--- config.mk ---
export PLATFORM = asap7
export DESIGN_NAME = dmem_arbiter
export DESIGN_NICKNAME = d
export VERILOG_FILES = /design/src/rtl/dmem_pkg.sv /design/src/rtl/dmem_array.sv /design/src/rtl/dmem_arbiter.sv
export SDC_FILE = /design/constraint.sdc
export NUM_CORES = 1
export LEC_CHECK = 0
export BUFFER_PORTS_ARGS = -buffer_cell BUFx2_ASAP7_75t_R
export CAP_MARGIN = 10
export CORE_UTILIZATION = 54
export CORNER = TC
export CTS_CLUSTER_SIZE = 20
export DETAILED_ROUTE_END_ITERATION = 10
export PLACE_DENSITY = 0.78
export REMOVE_ABC_BUFFERS = 1
export SYNTH_ARGS = -nofsm -noshare
export SYNTH_HDL_FRONTEND = slang
export SYNTH_SLANG_ARGS = --single-unit
--- constraint.sdc ---
# times in ps, capacitances in fF
create_clock -name clk -period 265 [get_ports clk]
set_input_delay 39.75 -clock clk [delete_from_list [all_inputs] [get_ports clk]]
set_output_delay 39.75 -clock clk [all_outputs]
set_load 1 [all_outputs]
--- src/rtl/dmem_pkg.sv ---
`default_nettype none
// ============================================================================
// Module   : dmem_pkg
// Purpose  : Shared defaults and types for the data-memory arbiter slice.
// Revision : 1.0 - initial release
// ============================================================================
package dmem_pkg;

    localparam int unsigned c_DATA_W  = 16;
    localparam int unsigned c_ADDR_W  = 3;
    localparam int unsigned c_STALL_W = 8;

    // Which side was granted most recently (round-robin memory)
    typedef enum logic {
        OWN_CPU  = 1'b0,
        OWN_HOST = 1'b1
    } owner_t;

    // Arbiter state: normal round-robin or host-locked burst
    typedef enum logic {
        ARB    = 1'b0,
        LOCKED = 1'b1
    } arb_state_t;

endpackage : dmem_pkg
`default_nettype wire

--- src/rtl/dmem_array.sv ---
`default_nettype none
// ============================================================================
// Module   : dmem_array
// Purpose  : Single-port synchronous RAM, one-cycle registered read.
//            Contents are deliberately not reset so preloaded data survives.
// Revision : 1.0 - initial release
// ============================================================================
module dmem_array #(
    parameter int DATA_W = 16,
    parameter int ADDR_W = 3
) (
    input  logic              clk,
    input  logic              i_en,
    input  logic              i_we,
    input  logic [ADDR_W-1:0] i_addr,
    input  logic [DATA_W-1:0] i_wdata,
    output logic [DATA_W-1:0] o_rdata
);

    logic [DATA_W-1:0] r_mem [0:(1<<ADDR_W)-1];
    logic [DATA_W-1:0] r_rdata;

    // Write on an enabled write cycle, otherwise capture the addressed word
    always_ff @(posedge clk) begin
        if (i_en) begin
            if (i_we) begin
                r_mem[i_addr] <= i_wdata;
            end else begin
                r_rdata <= r_mem[i_addr];
            end
        end
    end

    assign o_rdata = r_rdata;

endmodule : dmem_array
`default_nettype wire

--- src/rtl/dmem_arbiter.sv ---
`default_nettype none
// ============================================================================
// Module   : dmem_arbiter
// Purpose  : Shares the data RAM between the CPU (lw/sw) and a host/debug
//            port. Round-robin on contention, host lock for bursts,
//            per-port read-data steering and a saturating CPU stall counter.
// Revision : 1.0 - initial release
// ============================================================================
module dmem_arbiter
    import dmem_pkg::*;
#(
    parameter int DATA_W  = c_DATA_W,
    parameter int ADDR_W  = c_ADDR_W,
    parameter int STALL_W = c_STALL_W
) (
    input  logic               clk,
    input  logic               reset,
    // CPU side
    input  logic               cpu_req,
    input  logic               cpu_we,
    input  logic [ADDR_W-1:0]  cpu_addr,
    input  logic [DATA_W-1:0]  cpu_wdata,
    output logic               cpu_gnt,
    output logic               cpu_rvalid,
    output logic [DATA_W-1:0]  cpu_rdata,
    // Host side
    input  logic               host_req,
    input  logic               host_we,
    input  logic [ADDR_W-1:0]  host_addr,
    input  logic [DATA_W-1:0]  host_wdata,
    input  logic               host_lock,
    output logic               host_gnt,
    output logic               host_rvalid,
    output logic [DATA_W-1:0]  host_rdata,
    // Status
    output logic               locked,
    output logic [STALL_W-1:0] cpu_stall_cnt
);

    arb_state_t         r_state;
    owner_t             r_last_owner;
    logic               r_cpu_rvalid;
    logic               r_host_rvalid;
    logic [DATA_W-1:0]  r_cpu_rdata;
    logic [DATA_W-1:0]  r_host_rdata;
    logic [STALL_W-1:0] r_stall_cnt;

    logic               w_cpu_gnt;
    logic               w_host_gnt;
    logic               w_lock_hold;
    logic               w_mem_en;
    logic               w_mem_we;
    logic [ADDR_W-1:0]  w_mem_addr;
    logic [DATA_W-1:0]  w_mem_wdata;
    logic [DATA_W-1:0]  w_mem_rdata;
    logic               w_cpu_rvalid;
    logic               w_host_rvalid;

    // Lock only persists while the host keeps host_lock high; dropping it
    // falls straight back to normal arbitration in the same cycle.
    assign w_lock_hold = (r_state == LOCKED) && host_lock;

    // Combinational grant: at most one side per cycle, nothing during reset
    always_comb begin
        w_cpu_gnt  = 1'b0;
        w_host_gnt = 1'b0;
        if (!reset) begin
            if (w_lock_hold) begin
                w_host_gnt = host_req;
            end else if (cpu_req && host_req) begin
                if (r_last_owner == OWN_HOST) begin
                    w_cpu_gnt = 1'b1;
                end else begin
                    w_host_gnt = 1'b1;
                end
            end else begin
                w_cpu_gnt  = cpu_req;
                w_host_gnt = host_req;
            end
        end
    end

    assign cpu_gnt  = w_cpu_gnt;
    assign host_gnt = w_host_gnt;

    // FSM and round-robin history; HOST as reset owner lets the CPU win first
    always_ff @(posedge clk) begin
        if (reset) begin
            r_state      <= ARB;
            r_last_owner <= OWN_HOST;
        end else begin
            if ((w_host_gnt && host_lock) || w_lock_hold) begin
                r_state <= LOCKED;
            end else begin
                r_state <= ARB;
            end
            if (w_cpu_gnt) begin
                r_last_owner <= OWN_CPU;
            end else if (w_host_gnt) begin
                r_last_owner <= OWN_HOST;
            end
        end
    end

    assign locked = (r_state == LOCKED);

    // Steer the granted port onto the single RAM port
    assign w_mem_en    = w_cpu_gnt || w_host_gnt;
    assign w_mem_we    = w_cpu_gnt ? cpu_we    : (w_host_gnt && host_we);
    assign w_mem_addr  = w_cpu_gnt ? cpu_addr  : host_addr;
    assign w_mem_wdata = w_cpu_gnt ? cpu_wdata : host_wdata;

    dmem_array #(
        .DATA_W (DATA_W),
        .ADDR_W (ADDR_W)
    ) u_dmem_array (
        .clk     (clk),
        .i_en    (w_mem_en),
        .i_we    (w_mem_we),
        .i_addr  (w_mem_addr),
        .i_wdata (w_mem_wdata),
        .o_rdata (w_mem_rdata)
    );

    // Remember which port issued a read so only that port sees rvalid
    always_ff @(posedge clk) begin
        if (reset) begin
            r_cpu_rvalid  <= 1'b0;
            r_host_rvalid <= 1'b0;
        end else begin
            r_cpu_rvalid  <= w_cpu_gnt  && !cpu_we;
            r_host_rvalid <= w_host_gnt && !host_we;
        end
    end

    // Per-port hold registers keep the last read value after rvalid drops
    always_ff @(posedge clk) begin
        if (reset) begin
            r_cpu_rdata  <= '0;
            r_host_rdata <= '0;
        end else begin
            if (r_cpu_rvalid) begin
                r_cpu_rdata <= w_mem_rdata;
            end
            if (r_host_rvalid) begin
                r_host_rdata <= w_mem_rdata;
            end
        end
    end

    // A read in flight when reset rises must not surface, so the read
    // outputs are masked by reset just like the grants.
    assign w_cpu_rvalid  = r_cpu_rvalid  && !reset;
    assign w_host_rvalid = r_host_rvalid && !reset;
    assign cpu_rvalid    = w_cpu_rvalid;
    assign host_rvalid   = w_host_rvalid;
    assign cpu_rdata     = reset ? '0 : (w_cpu_rvalid  ? w_mem_rdata : r_cpu_rdata);
    assign host_rdata    = reset ? '0 : (w_host_rvalid ? w_mem_rdata : r_host_rdata);

    // Count CPU wait cycles, saturating at all-ones
    always_ff @(posedge clk) begin
        if (reset) begin
            r_stall_cnt <= '0;
        end else if (cpu_req && !w_cpu_gnt && (r_stall_cnt != '1)) begin
            r_stall_cnt <= r_stall_cnt + 1'b1;
        end
    end

    assign cpu_stall_cnt = r_stall_cnt;

endmodule : dmem_arbiter
`default_nettype wire
==> results_dict.tcl, run 1 <==
set metrics [dict create \
    status "finished, violations left" \
    violations "setup timing" \
    start_kind "register" \
    design_area_um2 167 \
    p_int_uw 2140 \
    grt_pass1_wl_um 4540 \
    gp_congestion 0.565 \
    seqPwrFrac 0.481 \
    rsz0062_at_grt "true" \
    fin_util 0.702 \
    ir_worst_vdd_uv 7570 \
    cpLargestDelayFamily "compound AO/OA/AOI/OAI gates" \
    via_per_inst 7.83 \
    totalWireLength_um 3130 \
    die_w_um 17.5 \
    die_y_um 17.5 \
    synth_cell_types 33 \
    comb_power_share 0.284 \
    numPortBuffers 89 \
    drive_gt1_frac 0.607 \
    reg2reg_slack_ps -51 \
    die-area_um2 306 \
    swShare 0.292 \
    end_kind "register" \
    grt.overflow.total 0 \
    clkSinkCount 188 \
    syn2layout_area_growth_pct 28.8 \
    final_nets 1167 \
    drc 0 \
    vias 9778 \
    clk_latency_ps 87 \
    leakagePower_uw 0.169 \
    worst-setup-path-type "register to register" \
    coreArea_um2 238 \
    min_from "host_wdata[9]" \
    ant_nets 0 \
    ios 90 \
    worstPathMaxFanout 8 \
    relSlewSlack 0.575 \
    crit_top_cell "BUFx6f" \
    wl_per_cell_um 2.51 \
    critPathMaxStageDelay_ps 57 \
    path_cells "AO21x1, AO211x2, BUFx6f, OR3x1, AO22x2, BUFx12f, BUFx6f, OA21x2" \
    critical_path_arrival_ps 395 \
    setup_viol 183 \
    cts.path.max_buffers 2 \
    synthFlopType "DFFHQNx1" \
    reg2reg_depth 8 \
    fin_crit_sh 1.19 \
    p_switching_uw 882 \
    syn_area_per_cell_um2 0.137 \
    synthesis.area_um2 129 \
    fin_skew_ps 6.12 \
    hpwl_um 1720 \
    place_area_um2 142 \
    ys_warn_count 1 \
    synthCells 942 \
    critPathSlowestCell "DFFHQNx1" \
    worst_slew_pin_slew_ps 136 \
    grt_pass1_vias 8516 \
    period_minus_slack_ps 316 \
    htree_levels 4 \
    total_power_uw 3020 \
    maxSlewViolCount 0 \
    worstHoldPathCells 3 \
    cts_tree "done" \
    r2r_end "u_dmem_array.r_mem[2][4]$_DFFE_PP_" \
    layout_commonest_cell "DFFHQNx1" \
    placed_cells 1150 \
    ys_ff_latch 188 \
    drt_iter0_markers 136 \
    finalSetupTns_ps -7464 \
    worstPathRequired_ps 344 \
    power.density_nw_per_um2 18100 \
    hp-class "input port to register" \
    final_cell_mix "186 x DFFHQNx1, 145 x OA21x2, 144 x NAND2x1, 138 x NAND2x2, 72 x BUFx2" \
    synthArstFlopShare 0 \
    antenna_cells 0 \
    dr.pass1.iters 4 \
    clkTransAtPathRegs_ps 21 \
    ys_seq_area_frac 0.423 \
    finalWorstSetupSlack_ps -51.0 \
    pwr-share-clk 0.235 \
    min_to "u_dmem_array.r_mem[7][9]$_DFFE_PP_" \
    path_buf_inv 3 \
    max_freq_mhz 3160 \
    cts-root-buf "BUFx4" \
    grt_use_total 0.118 \
    initial_utilization 0.545 \
    drv_cap 0 \
    num_rows 57 \
    r2r-start "r_last_owner$_SDFFE_PP1P_" \
    grt_max_degree 69 \
    instances_no_fill 1249 \
    cts-buffers-inserted 17 \
    hold_violations 0 \
]
## worst min-delay path, stage by stage
cell and delay (ps):
BUFx2 15, AO21x2 31, OA21x2 26
## power by group through the flow
| stage | sequential, uW | clock, uW | combinational, uW |
|---|---|---|---|
| final | 1450 | 708 | 859 |
| after global routing | 1460 | 732 | 888 |
| after CTS | 1410 | 708 | 784 |
| after detailed placement | 1420 | 0 | 725 |
| after global placement | 1420 | 0 | 715 |
| after floorplan | 1410 | 0 | 620 |
## cells in the mapped netlist, types with 2 or more instances
cell,number,area share
AND2x2,20,0.014
XNOR2x2,2,0.0025
OA21x2,145,0.11
OA211x2,66,0.059
NAND2x1,281,0.19
AO32x1,16,0.014
OR4x1,4,0.0032
AO22x1,4,0.0041
AO33x2,16,0.018
AO22x2,5,0.0056
NOR2x1,5,0.0034
OR3x1,14,0.0095
OR5x1,2,0.0018
AO21x1,19,0.013
AOI22x1,17,0.019
BUFx2,32,0.018
BUFx4f,9,0.0081
DFFHQNx1,188,0.42
INVx1,39,0.013
AND3x1,2,0.0014
BUFx6f,13,0.015
AOI211x1,3,0.0041
OA31x2,16,0.027
BUFx3,15,0.010
## cell families (layout without fill, tap and decap cells)
group,Yosys count,after routing,share of synthesized area
compound gates,310,310,0.283
simple gates,332,332,0.226
xor+xnor,2,2,0.00248
flops,188,188,0.423
buf+inv,110,303,0.0651
## through the flow
step	hold slack, ps	worst slack [ps]
floorplan	34.5	-358
global placement	62.9	-42.8
detailed placement	63.6	-44.4
CTS	9.80	-45.2
global route	6.74	-58.6
finish	9.92	-51.0
## sequential cells by signal (all words and copies together), names as in the netlist
name,count
u_dmem_array.r_mem,128
r_cpu_rdata,16
r_host_rdata,16
u_dmem_array.o_rdata,16
cpu_stall_cnt,8
locked,1
r_cpu_rvalid,1
r_host_rvalid,1
r_last_owner,1
## layout make-up
cell class / count / area [um^2]
flip-flops and latches: 188 / 54.9
well taps: 114 / 3.32
clock buffers: 23 / 4.65
repair buffers: 230 / 26.7
fillers: 976 / 70.9
multi-input cells: 644 / 74.5
clock inverters: 9 / 0.860
inverters: 41 / 1.84
## worst max-delay path by stage
stage,from,endpoint,depth (start not counted)
floorplan,reset,u_dmem_array.o_rdata[7]$_DFFE_PP_,6
global placement,reset,u_dmem_array.o_rdata[15]$_DFFE_PP_,9
detailed placement,reset,u_dmem_array.o_rdata[5]$_DFFE_PP_,9
CTS,locked$_SDFF_PP0_,host_gnt,6
global route,r_last_owner$_SDFFE_PP1P_,u_dmem_array.r_mem[2][11]$_DFFE_PP_,8
finish,r_last_owner$_SDFFE_PP1P_,u_dmem_array.r_mem[2][4]$_DFFE_PP_,8
## what timing repair did
item,CTS,global route
resized for setup,166,108
setup endpoints to repair,183,187
hold buffers,7,0
cloned,34,8
pin swaps,54,47
hold endpoints to repair,7,0
setup buffers,13,7
## metal layers
layer	track usage	wire, um	vias to the layer above
M2	0.272	1090	5350
M5	0.0268	79	0
M4	0.0220	334	88
M3	0.251	1630	718
M7	0	0	-
M1	-	-	3622
M6	0	0	0
(Power assumes the default switching activity.)
==> run 2: changes to the inputs <==
--- a/config.mk
+++ b/config.mk
@@ -11,6 +11,7 @@
 export CORNER = TC
 export CTS_CLUSTER_SIZE = 20
 export DETAILED_ROUTE_END_ITERATION = 10
+export GPL_TIMING_DRIVEN = 0
 export PLACE_DENSITY = 0.78
 export REMOVE_ABC_BUFFERS = 1
 export SYNTH_ARGS = -nofsm -noshare
==> run 2 against run 1 <==
  * The flow still finishes with violations (setup timing)
  * Die area did not move
  * Combinational power fell by 2%
  * Sequential cell count did not move
  * Final area fell by 2.3%
  * Worst setup slack got worse by 22 ps
  * Global-route usage rose by 1.3 points
  * Fmax fell by 6.5%
  * Power fell by 2.4%
  * Sequential share of layout area rose by 0.77 points
  * Critical endpoint is now u_dmem_array.r_mem[2][6]$_DFFE_PP_
  * Highest routed layer is now M7
==> results_dict.tcl, run 2 (synthesis gave the netlist of run 1 again) <==
set metrics [dict create \
    num_rows 57 \
    swShare 0.288 \
    layout_commonest_cell "DFFHQNx1" \
    drv_cap 0 \
    start_kind "register" \
    worst-setup-path-type "register to register" \
    drc 0 \
    seqPwrFrac 0.490 \
    dr.pass1.iters 6 \
    hold_violations 0 \
    numPortBuffers 89 \
    instances_no_fill 1218 \
    pwr-share-clk 0.223 \
    placed_cells 1088 \
    maxSlewViolCount 0 \
    p_switching_uw 849 \
    fin_crit_sh 1.28 \
    clkTransAtPathRegs_ps 18 \
    die_w_um 17.5 \
    worstPathRequired_ps 337 \
    cts-buffers-inserted 17 \
    antenna_cells 0 \
    post-place-ws_ps -302 \
    final_nets 1139 \
    drive_gt1_frac 0.583 \
    crit_top_cell "BUFx6f" \
    vias 9906 \
    drt_iter0_markers 208 \
    critPathMaxStageDelay_ps 58 \
    max_freq_mhz 2960 \
    setup_viol 187 \
    grt_max_degree 57 \
    path_buf_inv 3 \
    via_per_inst 8.13 \
    ir_worst_vdd_uv 6260 \
    clkSinkCount 188 \
    ios 90 \
    gp_congestion 0.528 \
    period_minus_slack_ps 338 \
    comb_power_share 0.287 \
    place_area_um2 136 \
    hp-class "input port to register" \
    violations "setup timing" \
    hpwl_um 1470 \
    cts-root-buf "BUFx4" \
    fin_skew_ps 6.57 \
    r2r_end "u_dmem_array.r_mem[2][6]$_DFFE_PP_" \
    worstPathMaxFanout 9 \
    min_from "host_req" \
    clk_latency_ps 88 \
    max_flop_register "u_dmem_array.r_mem" \
    reg2reg_depth 9 \
    min_to "r_last_owner$_SDFFE_PP1P_" \
    coreArea_um2 238 \
    design_area_um2 163 \
    critical_path_arrival_ps 410 \
    cts_tree "done" \
    reg2reg_slack_ps -73 \
    initial_utilization 0.545 \
    relSlewSlack 0.516 \
    critPathSlowestCell "DFFHQNx1" \
    n_fill_cell 1018 \
    largest_reg_flops 128 \
    htree_levels 4 \
    grt_pass1_vias 8870 \
    r2r-start "r_last_owner$_SDFFE_PP1P_" \
    cts.path.max_buffers 2 \
    ant_nets 0 \
    end_kind "register" \
    die-area_um2 306 \
    rsz0062_at_grt "true" \
    worstHoldPathCells 3 \
    worst_slew_pin_slew_ps 155 \
    total_power_uw 2950 \
    final_cell_mix "186 x DFFHQNx1, 161 x NAND2x1, 145 x OA21x2, 121 x NAND2x2, 67 x BUFx2" \
    status "finished, violations left" \
    grt_pass1_wl_um 4920 \
    path_cells "AO21x2, AO211x2, BUFx6f, BUFx6f, OR3x2, AO22x2, BUFx6f, NAND2x2, OA21x2" \
    wl_per_cell_um 2.79 \
    leakagePower_uw 0.159 \
    finalWorstSetupSlack_ps -73.1 \
    grt.overflow.total 0 \
    syn2layout_area_growth_pct 25.9 \
    p_int_uw 2100 \
    grt_use_total 0.131 \
    totalWireLength_um 3400 \
    power.density_nw_per_um2 18100 \
    cpLargestDelayFamily "compound AO/OA/AOI/OAI gates" \
    die_y_um 17.5 \
]
==> run 2: routing by layer <==
| metal | vias up | GRT usage | wire, um |
|---|---|---|---|
| M2 | 5363 | 0.266 | 1070 |
| M7 | - | 0 | 6 |
| M5 | 4 | 0.0373 | 146 |
| M4 | 153 | 0.0372 | 396 |
| M6 | 2 | 0 | 3 |
| M1 | 3610 | - | - |
| M3 | 774 | 0.292 | 1780 |
==> run 2: metrics by stage <==
stage          utilization  TNS, ps  hold slack, ps
2_1_floorplan            -   -25674            34.5
3_3_place_gp         0.558   -48811            57.2
3_5_place_dp         0.571   -37864            57.0
4_1_cts              0.661    -9009            2.85
5_1_grt              0.686   -11613            1.73
6_report             0.686   -10728            5.43
==> run 2: cell type report <==
cell class | count | area [um^2] | area share
Timing Repair Buffer | 185 | 21.7 | 0.133
Timing Repair inverter | 1 | 0.0583 | 0.000358
Sequential cell | 188 | 54.9 | 0.337
Multi-Input combinational cell | 660 | 76.1 | 0.467
Clock inverter | 5 | 0.365 | 0.00224
Clock buffer | 24 | 4.55 | 0.0279
Tap cell | 114 | 3.32 | 0.0204
Inverter | 41 | 1.92 | 0.0118
==> run 2: how the worst max path moves through the flow <==
stage	startpoint	end	cells after the start
after floorplan	reset	u_dmem_array.o_rdata[7]$_DFFE_PP_	6
after global placement	reset	u_dmem_array.o_rdata[11]$_DFFE_PP_	7
after detailed placement	reset	u_dmem_array.r_mem[2][15]$_DFFE_PP_	8
after CTS	r_last_owner$_SDFFE_PP1P_	u_dmem_array.r_mem[2][12]$_DFFE_PP_	8
after global routing	r_last_owner$_SDFFE_PP1P_	u_dmem_array.o_rdata[0]$_DFFE_PP_	9
final	r_last_owner$_SDFFE_PP1P_	u_dmem_array.r_mem[2][6]$_DFFE_PP_	9
==> run 2: timing repair <==
action,4_1_cts,5_1_grt
pin swaps,113,47
hold buffers,7,0
endpoints found under the hold margin,7,0
resized for setup,153,86
setup buffers,52,9
cloned,32,2
setup endpoints to repair,187,186
==> run 2: power groups by stage <==
stage,Clock (uW),Sequential [uW],Combinational (uW)
global route,679,1450,876
CTS,654,1400,785
global placement,0,1420,684
detailed placement,0,1420,704
floorplan,0,1410,620
finish,658,1440,845
==> run 2: worst register-to-register path: cells and delay by family (launching register included) <==
family,cells,stage delay [ps]
flip-flops,1,58
buffers and inverters,3,67
AO/OA/AOI/OAI,4,132
AND/OR/NAND/NOR,2,66
